$ cat src/rtl/ex_div.sv
// Iterative RV32M divide/remainder unit for the execute stage.
// Restoring shift-subtract, one quotient bit per cycle, stalls the front end while busy.
module ex_div #(
    parameter int XLEN = 32
) (
    input  logic            clk,
    input  logic            rst_n,
    input  logic            start_i,
    input  logic [1:0]      op_i,
    input  logic [XLEN-1:0] rs1_i,
    input  logic [XLEN-1:0] rs2_i,
    input  logic            flush_i,
    output logic            stall_o,
    output logic            done_o,
    output logic [XLEN-1:0] result_o
);

    // state | meaning
    // IDLE  | waiting for a divide in EX
    // CALC  | one restoring step per cycle
    // FIX   | pick quotient/remainder, apply sign
    // DONE  | result_o valid, done_o pulse
    typedef enum logic [1:0] {IDLE, CALC, FIX, DONE} state_t;

    localparam int CW = $clog2(XLEN) + 1;
    localparam logic [XLEN-1:0] ONE     = XLEN'(1);
    localparam logic [XLEN-1:0] MIN_NEG = {1'b1, {(XLEN-1){1'b0}}};

    state_t          state;
    logic [XLEN-1:0] dq;
    logic [XLEN:0]   rem;
    logic [XLEN-1:0] dvs;
    logic [CW-1:0]   cnt;
    logic [1:0]      op;
    logic            qneg;
    logic            rneg;

    logic            signed_op;
    logic [XLEN-1:0] a_abs;
    logic [XLEN-1:0] b_abs;
    logic            div_zero;
    logic            ovf;
    logic [XLEN:0]   rem_sh;
    logic [XLEN:0]   rem_sub;
    logic            ge;
    logic [XLEN-1:0] sel;
    logic            neg;
    logic [XLEN-1:0] fix_res;

    always_comb begin
        signed_op = ~op_i[0];
        a_abs     = (signed_op && rs1_i[XLEN-1]) ? (~rs1_i + ONE) : rs1_i;
        b_abs     = (signed_op && rs2_i[XLEN-1]) ? (~rs2_i + ONE) : rs2_i;
        div_zero  = (rs2_i == '0);
        ovf       = signed_op && (rs1_i == MIN_NEG) && (rs2_i == '1);
        // rem[XLEN] is zero after every step; OR-ing it in keeps the compare exact
        rem_sh    = {rem[XLEN-1:0], dq[XLEN-1]};
        rem_sub   = rem_sh - {1'b0, dvs};
        ge        = (rem_sh >= {1'b0, dvs}) | rem[XLEN];
        sel       = op[1] ? rem[XLEN-1:0] : dq;
        neg       = op[1] ? rneg : qneg;
        fix_res   = neg ? (~sel + ONE) : sel;
    end

    assign stall_o = (state == CALC) || (state == FIX) ||
                     ((state == IDLE) && start_i && !flush_i);

    always_ff @(posedge clk) begin
        if (!rst_n || flush_i) begin
            state    <= IDLE;
            dq       <= '0;
            rem      <= '0;
            dvs      <= '0;
            cnt      <= '0;
            op       <= '0;
            qneg     <= 1'b0;
            rneg     <= 1'b0;
            done_o   <= 1'b0;
            result_o <= '0;
        end else begin
            case (state)
                IDLE: begin
                    done_o <= 1'b0;
                    if (start_i) begin
                        op <= op_i;
                        if (div_zero) begin
                            state    <= DONE;
                            done_o   <= 1'b1;
                            result_o <= op_i[1] ? rs1_i : '1;
                        end else if (ovf) begin
                            state    <= DONE;
                            done_o   <= 1'b1;
                            result_o <= op_i[1] ? '0 : rs1_i;
                        end else begin
                            state <= CALC;
                            dq    <= a_abs;
                            dvs   <= b_abs;
                            rem   <= '0;
                            cnt   <= CW'(XLEN);
                            qneg  <= signed_op & (rs1_i[XLEN-1] ^ rs2_i[XLEN-1]);
                            rneg  <= signed_op & rs1_i[XLEN-1];
                        end
                    end
                end
                CALC: begin
                    rem <= ge ? rem_sub : rem_sh;
                    dq  <= {dq[XLEN-2:0], ge};
                    cnt <= cnt - CW'(1);
                    if (cnt == CW'(1)) begin
                        state <= FIX;
                    end
                end
                FIX: begin
                    result_o <= fix_res;
                    done_o   <= 1'b1;
                    state    <= DONE;
                end
                DONE: begin
                    // start_i still shows the finished instruction here
                    done_o <= 1'b0;
                    state  <= IDLE;
                end
                default: begin
                    state  <= IDLE;
                    done_o <= 1'b0;
                end
            endcase
        end
    end

endmodule

$ cat config.mk
export PLATFORM = ihp-sg13g2
export DESIGN_NAME = ex_div
export DESIGN_NICKNAME = d
export VERILOG_FILES = /design/src/rtl/ex_div.sv
export SDC_FILE = /design/constraint.sdc
export NUM_CORES = 1
export LEC_CHECK = 0
export BUFFER_PORTS_ARGS = -buffer_cell sg13g2_buf_2
export CAP_MARGIN = 20
export CORE_MARGIN = 20
export CORE_UTILIZATION = 40
export CTS_CLUSTER_SIZE = 5
export DETAILED_ROUTE_END_ITERATION = 10
export SYNTH_ARGS = -nofsm -noshare
export SYNTH_HDL_FRONTEND = slang
export SYNTH_SLANG_ARGS = --single-unit
$ cat constraint.sdc
create_clock -name clk -period 2.2 [get_ports clk]
set_input_delay 0.11 -clock clk [delete_from_list [all_inputs] [get_ports clk]]
set_output_delay 0.11 -clock clk [all_outputs]
set_load 0.005 [all_outputs]
==> results.cfg, run 1 <==
[outcome]
status = finished, violations left
violations = max-fanout violations, negative setup slack

[global_routing]
grt_pass1_vias = 11760
grt_use_total = 0.0944
grt_max_degree = 17
antenna_found_initial = 0
grt_overflow_total = 0
grt_pass1_wl_um = 78700

[sta]
timing.fmax_mhz = 436
hold_viol = 0
worst_pin_slew_ps = 447
fin_ws_ps = -91.8
grt_setup_unrepaired = true
drv_fanout = 1
maxSlewHeadroom = 0.822
finClkSkew_ps = 8.34
fin_crit_ps = 2290
slew_violations = 0
setup_viol = 28
fin_crit_sh = 1.04

[place]
post_dp_cell_area_mm2 = 0.0233
place.gp.congestion = 0.514
place_hpwl_um = 40800
io_buffers = 103

[route]
dr_total_vias = 12157
top_layer = Metal5
wl_um = 51800
wl_metal2_um = 27200
metal4WireLength_um = 3120
drtPass1Iterations = 6
ant_nets = 0
post_drt_via_cell_ratio = 5.99
post_drt_wl_per_cell_um = 25.5
drt_iter0_markers = 724
drc = 0
route.metal3.wl_um = 21400

[worst_setup_path]
cp_data_required_time_ps = 2450
arrival_ps = 2540
cp_slowest_cell = a221oi_1
critical-path-max-stage-delay_ps = 210
cp_max_fo = 4
cp_top_family = compound AO/OA/AOI/OAI gates
crit_chain = nand2b_2 > a221oi_1 > buf_2 > o21ai_1 > a221oi_1 > nand3_1 > and3_2 > o21ai_1 > buf_2 > nor4_2 > buf_2 > buf_1 > buf_1 > nor4_2 > xor2_1 > a22oi_1 > inv_1
crit_top_cell = buf_2
path_class = reg -> reg
startpoint_type = flop
cp-end-kind = flop
crit_buf_inv = 6

[logic_synthesis]
synth.area.mux_share = 0.0213
syn_area_per_cell_um2 = 13.1
synth.largest_area_cell = dfrbpq_1
synth_comb_area_leader = simple AND/OR/NAND/NOR gates
synth_flop_cell = dfrbpq_1
synth.distinct_cells = 36
ys_warn_count = 1
netlist_instances = 1560
yosysTopAreaCellShare = 0.338
synth_area_leaders = dfrbpq_1 (34%), a21oi_1 (7.6%), xnor2_1 (6.5%)
yosysMostFrequentCell = nor2_1
ys_ff_latch = 141
synth_commonest_cells = nor2_1 (181), a21oi_1 (171), nand2_1 (155), dfrbpq_1 (141), o21ai_1 (120)
synth-xor-area-share = 0.106
syn_area_mm2 = 0.0205
synthSimpleGateAreaFrac = 0.282
synth_compound_gate_area_share = 0.178
synth-seq-area-share = 0.338

[clocking]
cts-buffers-inserted = 49
cts_tree = built
ctsLongestPathBuffers = 3
clk_pin_slew_ps = 30
clock_latency_ps = 370
cts_sinks = 141
clockRootBuffer = buf_8
cts-htree-levels = 5

[pwr]
p_switching_mw = 1.72
swShare = 0.215
power_mw = 8.01
pwr-share-comb = 0.154
power.density_mw_per_mm2 = 310
power.leakage_nw = 1650
ir_worst_vdd_mv = 12.5
p_int_mw = 6.28
clkPwrFrac = 0.397
pwr-share-seq = 0.449

[layout]
n_antenna_cell = 0
nFillCells = 3017
fin_nets = 2087
fin_area_mm2 = 0.0259
area_delta_synth_final_pct = 26.4
drive_gt1_frac = 0.140

[floorplanning]
core_mm2 = 0.0503
die_h_um = 266
start_util = 0.407
taps = 0
rows = 59
die_x_um = 266
die_area_mm2 = 0.0709
io_pins = 104

[job]
cap_violations = 0

[worst_hold_path]
hold_path_class = in -> reg
tightest hold or removal path, stage by stage:
cell	delay, ps
buf_2	70
xor2_1	70
a21oi_1	80
nor2_1	30
worst paths after layout:
check                                          from                    to  slack (ps)  cells after the start
worst max-delay path            dvs[1]$_SDFFE_PP0P_  rem[24]$_SDFFE_PP0P_         -90                     17
worst min-delay path                      rs2_i[26]  dvs[26]$_SDFFE_PP0P_          20                      4
worst max register to register  dvs[1]$_SDFFE_PP0P_  rem[24]$_SDFFE_PP0P_         -90                     17
worst min register to register  done_o$_SDFFE_PP0P_   done_o$_SDFFE_PP0P_         300                      2
stage by stage:
stage	cells	setup TNS, ps	setup WS (ps)	util	hold WS (ps)
final	2028	-1030	-91.8	0.514	20.5
after global routing	2028	-5320	-242	0.514	8.07
after CTS	1996	-104	-33.7	0.501	0.411
after detailed placement	1911	-323	-146	0.463	294
after global placement	1911	-143	-107	0.463	287
after floorplan	1700	0	126	-	219
kinds of logic after synthesis:
group,after synthesis
simple gates,667
compound gates,377
buf+inv,201
xor+xnor,149
flops,141
mux,24
other cells,1
cell type report:
cell class,instances,area [µm²],share of cell area
clock buffer,49,1500,0.0582
clock inverter,13,70.8,0.00274
inverter,61,332,0.0128
multi-input combinational,1217,12400,0.478
sequential,141,6920,0.267
tie,141,1020,0.0396
timing repair buffer,406,3660,0.141
registers in the layout, indices dropped and copies added, names as in the netlist:
signal and flops:
rneg 1, rem 33, dq 32, done_o 1
state 2, dvs 32, cnt 6, op 1
result_o 32, qneg 1
layer usage:
metal | track usage | up-vias
Metal5 | 0 | -
Metal4 | 0.00374 | 4
Metal3 | 0.142 | 438
Metal2 | 0.243 | 5530
Metal1 | - | 6185
placed cells by master (no fill, tap or decap), types with 13 or more instances in the layout:
cell type,n
a21o_1,13
a21oi_1,163
a22oi_1,59
and2_1,18
buf_1,234
buf_16,17
buf_2,138
buf_8,52
dfrbpq_1,135
inv_1,74
mux2_1,24
nand2_1,151
nand2b_1,40
nand3_1,26
nand3b_1,14
nand4_1,15
nor2_1,177
nor2b_1,55
nor3_1,63
nor4_1,14
nor4_2,25
o21ai_1,120
or2_1,24
tiehi,141
xnor2_1,92
xor2_1,57
power by group through the flow:
stage,sequential [mW],clock [mW],combinational (mW)
final,3.60,3.18,1.23
after global routing,3.60,3.33,1.35
after global placement,3.62,0,1.04
after CTS,3.59,3.19,1.10
after floorplan,3.60,0,0.715
after detailed placement,3.62,0,1.05
repair_timing:
item | in CTS | in global routing
endpoints found under the hold margin | 5 | 0
pin swaps | 10 | 73
setup buffers | 18 | 38
endpoints found under the setup margin | 20 | 49
hold buffers | 5 | 0
resized for setup | 15 | 67
Note: power is estimated with default switching activity, not from simulation.
==> inputs of run 2 (changes only) <==
--- a/config.mk
+++ b/config.mk
@@ -8,7 +8,7 @@
 export BUFFER_PORTS_ARGS = -buffer_cell sg13g2_buf_2
 export CAP_MARGIN = 20
 export CORE_MARGIN = 20
-export CORE_UTILIZATION = 40
+export CORE_UTILIZATION = 25
 export CTS_CLUSTER_SIZE = 5
 export DETAILED_ROUTE_END_ITERATION = 10
 export SYNTH_ARGS = -nofsm -noshare
==> results.cfg, run 2 (synthesis gave the netlist of run 1 again) <==
[pwr]
p_int_mw = 7.30
pwr-share-comb = 0.125
pwr-share-seq = 0.393
ir_worst_vdd_mv = 4.98
power_mw = 9.18
p_switching_mw = 1.88
swShare = 0.204
power.leakage_nw = 3490
clkPwrFrac = 0.483
power.density_mw_per_mm2 = 351

[global_routing]
grt_pass1_wl_um = 80800
grt_pass1_vias = 11714
antenna_found_initial = 0
grt_max_degree = 17
grt_overflow_total = 0
grt_use_total = 0.0645

[route]
wl_um = 53000
post_drt_via_cell_ratio = 6.07
post_drt_wl_per_cell_um = 26.8
route.metal3.wl_um = 20800
drt_iter0_markers = 798
drc = 0
wl_metal2_um = 29100
dr_total_vias = 12015
ant_nets = 0
drtPass1Iterations = 5
metal4WireLength_um = 3100

[sta]
setup_tns_ps = -70.3
drv_fanout = 1
timing.fmax_mhz = 445
maxSlewHeadroom = 0.829
hold_viol = 0
fin_crit_sh = 1.02
setup_viol = 2
fin_crit_ps = 2250
grt_setup_unrepaired = true
slew_violations = 0
finClkSkew_ps = 12.5
worst_pin_slew_ps = 428
fin_ws_ps = -48.6

[worst_setup_path]
r2r_setup_slack_ps = -50
rr_worst_depth = 16
startpoint_type = flop
path_class = reg -> reg
worstReg2RegStart = dvs[0]$_SDFFE_PP0P_
cp_data_required_time_ps = 2380
cp-end-kind = flop
r2r-end = rem[24]$_SDFFE_PP0P_
arrival_ps = 2420
cp_max_fo = 6

[layout]
regMostFlops = rem
area_delta_synth_final_pct = 27.7
largest_register_ffs = 33
drive_gt1_frac = 0.135
n_antenna_cell = 0
layout_commonest_cell = buf_1
final_cell_mix = buf_1 (198), nor2_1 (178), a21oi_1 (168), nand2_1 (151), tiehi (141)
fin_nets = 2038
fin_area_mm2 = 0.0261

[floorplanning]
rows = 74
die_x_um = 326
io_pins = 104
taps = 0
die_h_um = 326
die_area_mm2 = 0.106
core_mm2 = 0.0799
start_util = 0.256

[place]
post_dp_cell_area_mm2 = 0.0232
place_hpwl_um = 42500
place.gp.congestion = 0.492
io_buffers = 103
post-place-ws_ps = -99.6

[clocking]
clk_pin_slew_ps = 20
clock_latency_ps = 300
cts-buffers-inserted = 49
cts-htree-levels = 5
cts_hold_buf = 0
cts_tree = built
ctsLongestPathBuffers = 3
cts_sinks = 141
clockRootBuffer = buf_16

[worst_hold_path]
worstHoldPathCells = 3
hold_end = dvs[31]$_SDFFE_PP0P_
hp-start = rs2_i[31]
hold_path_class = in -> reg

[job]
cap_violations = 0

[outcome]
status = finished, violations left
violations = max-fanout violations, negative setup slack
run 2: changes by cell type in the layout (fill, tap and decap cells not counted), moves of 2 or more:
cell           delta
buf_1            -36
buf_16           +33
buf_8            -32
buf_2             -6
a21oi_1           +5
a21oi_2           -5
dlygate4sd3_1     -5
buf_4             -3
dfrbpq_1          +3
dfrbpq_2          -3
nor3_1            -2
nor3_2            +2
run 2: worst max-delay path: stages, from the launching register on:
cell,delay [ps]
dfrbpq_1,170
nor2b_2,130
a221oi_1,90
buf_2,110
o21ai_1,130
a221oi_1,130
buf_1,90
buf_2,80
or3_1,190
a21o_2,190
a221oi_1,190
buf_1,130
xnor2_1,60
nor4_1,170
xor2_1,160
a22oi_1,70
inv_1,50
run 2: how the worst max path moves through the flow:
stage	endpoint	cells past startpoint	startpoint	slack [ps]
floorplan	rem[28]$_SDFFE_PP0P_	16	rem[1]$_SDFFE_PP0P_	130
global placement	rem[28]$_SDFFE_PP0P_	14	dvs[18]$_SDFFE_PP0P_	-50
detailed placement	rem[28]$_SDFFE_PP0P_	14	dvs[8]$_SDFFE_PP0P_	-100
CTS	rem[28]$_SDFFE_PP0P_	15	dvs[18]$_SDFFE_PP0P_	3
global route	rem[13]$_SDFFE_PP0P_	17	dvs[1]$_SDFFE_PP0P_	-180
finish	rem[24]$_SDFFE_PP0P_	16	dvs[0]$_SDFFE_PP0P_	-50
run 2: layout make-up:
| cell class | count | area (µm²) |
|---|---|---|
| fill | 5353 | 53800 |
| multi-input combinational | 1217 | 12300 |
| sequential | 141 | 6910 |
| timing repair buffer | 357 | 3240 |
| clock buffer | 49 | 2220 |
| tie | 141 | 1020 |
| inverter | 61 | 332 |
| clock inverter | 13 | 70.8 |
run 2: power by group through the flow:
stage | sequential, mW | combinational (mW) | clock [mW]
after CTS | 3.60 | 1.05 | 4.45
final | 3.60 | 1.15 | 4.43
after detailed placement | 3.63 | 1.03 | 0
after floorplan | 3.60 | 0.715 | 0
after global placement | 3.62 | 1.02 | 0
after global routing | 3.61 | 1.26 | 4.59
run 2: metal layers:
metal / global-route usage / share of wire / vias up
Metal1: - / - / 6090
Metal4: 0.00430 / 0.059 / 2
Metal5: 0 / 0.00013 / -
Metal2: 0.172 / 0.55 / 5542
Metal3: 0.0906 / 0.39 / 381
run 2: repair_timing:
action | CTS | global route
gates cloned | 0 | 0
setup buffers | 6 | 24
setup endpoints to repair | 26 | 44
endpoints found under the hold margin | 0 | 0
gates resized for setup | 3 | 55
pin swaps | 4 | 44
run 2: metrics by stage:
stage               instances  hold slack, ps  utilization
floorplan                1700             219            -
detailed placement       1891             294        0.291
finish                   1979            83.7        0.327
CTS                      1959            46.2        0.321
global placement         1891             288        0.291
global route             1979            60.1        0.327
==> inputs of run 3 (changes only) <==
--- a/config.mk
+++ b/config.mk
@@ -8,9 +8,10 @@
 export BUFFER_PORTS_ARGS = -buffer_cell sg13g2_buf_2
 export CAP_MARGIN = 20
 export CORE_MARGIN = 20
-export CORE_UTILIZATION = 25
+export CORE_UTILIZATION = 56
 export CTS_CLUSTER_SIZE = 5
 export DETAILED_ROUTE_END_ITERATION = 10
+export PLACE_DENSITY = 0.79
 export SYNTH_ARGS = -nofsm -noshare
 export SYNTH_HDL_FRONTEND = slang
 export SYNTH_SLANG_ARGS = --single-unit
==> results.cfg, run 3 (synthesis gave the netlist of run 1 again) <==
[route]
wl_um = 50300
drc = 0
ant_nets = 0
drt_iter0_markers = 849
wl_metal2_um = 25800
post_drt_via_cell_ratio = 6.13
post_drt_wl_per_cell_um = 25.0
route.metal3.wl_um = 20600
metal4WireLength_um = 3740
drtPass1Iterations = 5
dr_total_vias = 12307

[layout]
largest_register_ffs = 33
multi_input_area_mm2 = 0.0123
n_antenna_cell = 0
regMostFlops = rem
area_delta_synth_final_pct = 25.3
utilization = 0.727
drive_gt1_frac = 0.138
final_cell_mix = buf_1 (223), nor2_1 (175), a21oi_1 (163), nand2_1 (153), tiehi (141)
layout_commonest_cell = buf_1
regArea_mm2 = 0.00692
nFillCells = 1657
fin_nets = 2067

[sta]
grt_setup_unrepaired = true
fin_crit_ps = 2210
fin_ws_ps = -14.3
slew_violations = 0
timing.fmax_mhz = 452
hold_viol = 0
setup_viol = 2
worst_pin_slew_ps = 450
whs_ps = 35.5
drv_fanout = 1
fin_crit_sh = 1.01
finClkSkew_ps = 10.2
maxSlewHeadroom = 0.821
setup_tns_ps = -19.5

[worst_setup_path]
startpoint_type = flop
cp_data_required_time_ps = 2450
cp-end-kind = flop
arrival_ps = 2470
cp_max_fo = 8
path_class = reg -> reg

[global_routing]
grt_pass1_vias = 11852
grt_pass1_wl_um = 76800
grt_overflow_total = 0
antenna_found_initial = 0
grt_max_degree = 17
grt_use_total = 0.120

[clocking]
cts-htree-levels = 5
clk_pin_slew_ps = 30
cts_sinks = 141
clockRootBuffer = buf_8
cts_tree = built
ctsLongestPathBuffers = 3
clock_latency_ps = 370
cts-buffers-inserted = 49

[floorplanning]
io_pins = 104
start_util = 0.580
rows = 49
taps = 0
die_h_um = 231
die_x_um = 231
die_area_mm2 = 0.0534
core_mm2 = 0.0353

[job]
cap_violations = 0

[pwr]
power_mw = 7.94
ir_worst_vdd_mv = 8.45
power.density_mw_per_mm2 = 309
power.leakage_nw = 763

[worst_hold_path]
hold_path_class = in -> reg

[place]
io_buffers = 103
place.gp.congestion = 0.526
place_hpwl_um = 39000

[outcome]
status = finished, violations left
violations = max-fanout violations, negative setup slack
## run 3: cell count changes in the layout (fill, tap and decap cells not counted), moves of 5 or more
| cell | before | now |
|---|---|---|
| dfrbpq_2 | 3 | 9 |
| buf_8 | 20 | 53 |
| buf_16 | 50 | 16 |
| a21oi_2 | 4 | 9 |
| dfrbpq_1 | 138 | 132 |
| a21oi_1 | 168 | 163 |
| buf_1 | 198 | 223 |
| dlygate4sd3_1 | 0 | 5 |
## run 3: per-layer routing
| layer | up-vias | global-route usage | part of all wire |
|---|---|---|---|
| Metal3 | 587 | 0.181 | 0.41 |
| Metal2 | 5567 | 0.304 | 0.51 |
| Metal5 | - | 0 | 0.0022 |
| Metal4 | 14 | 0.00706 | 0.074 |
| Metal1 | 6139 | - | - |
## run 3: repair_timing
item                                    in CTS  in global routing
endpoints found under the setup margin      33                 51
pin swaps                                    6                 56
hold endpoints to repair                     4                  0
resized for setup                           13                 75
hold buffers                                 5                  0
setup buffers                                8                 21
## run 3: where the power goes
part           internal [mW]  switching (mW)  total (mW)
combinational          0.518           0.669        1.19
clock                   2.17           0.982        3.15
sequential              3.56          0.0404        3.60
## run 3: critical path, cell delays in order (launching register included)
cell and delay (ps):
dfrbpq_2 190, nand2b_2 110, a221oi_1 150, buf_2 130, o21ai_1 90, a221oi_1 220
nand3_1 120, and3_2 140, o21ai_1 100, buf_2 120, nor4_2 90, buf_8 110
buf_1 90, nor4_2 170, xor2_1 140, a22oi_1 90, inv_1 40
## run 3: layout make-up
class                   instances  area share
inverters                      61      0.0130
clock inverters                13     0.00276
tie cells                     141      0.0399
flip-flops and latches        141       0.270
multi-input cells            1217       0.481
clock buffers                  49      0.0586
repair buffers                386       0.135
## run 3: final timing paths
check	startpoint	endpoint	slack, ps	depth (start not counted)
hold / removal	start_i	state[0]$_SDFFE_PP0P_	40	3
setup reg to reg	dvs[1]$_SDFFE_PP0P_	rem[5]$_SDFFE_PP0P_	-10	16
hold reg to reg	done_o$_SDFFE_PP0P_	done_o$_SDFFE_PP0P_	300	2
setup / recovery	dvs[1]$_SDFFE_PP0P_	rem[5]$_SDFFE_PP0P_	-10	16
## run 3: stage by stage
step	setup WS, ps	area, µm²	instances
final	-14.3	25700	2008
after global routing	-128	25700	2008
after CTS	4.84	25100	1990
after detailed placement	-141	23300	1915
after global placement	-3.33	23300	1915
after floorplan	126	21500	1700
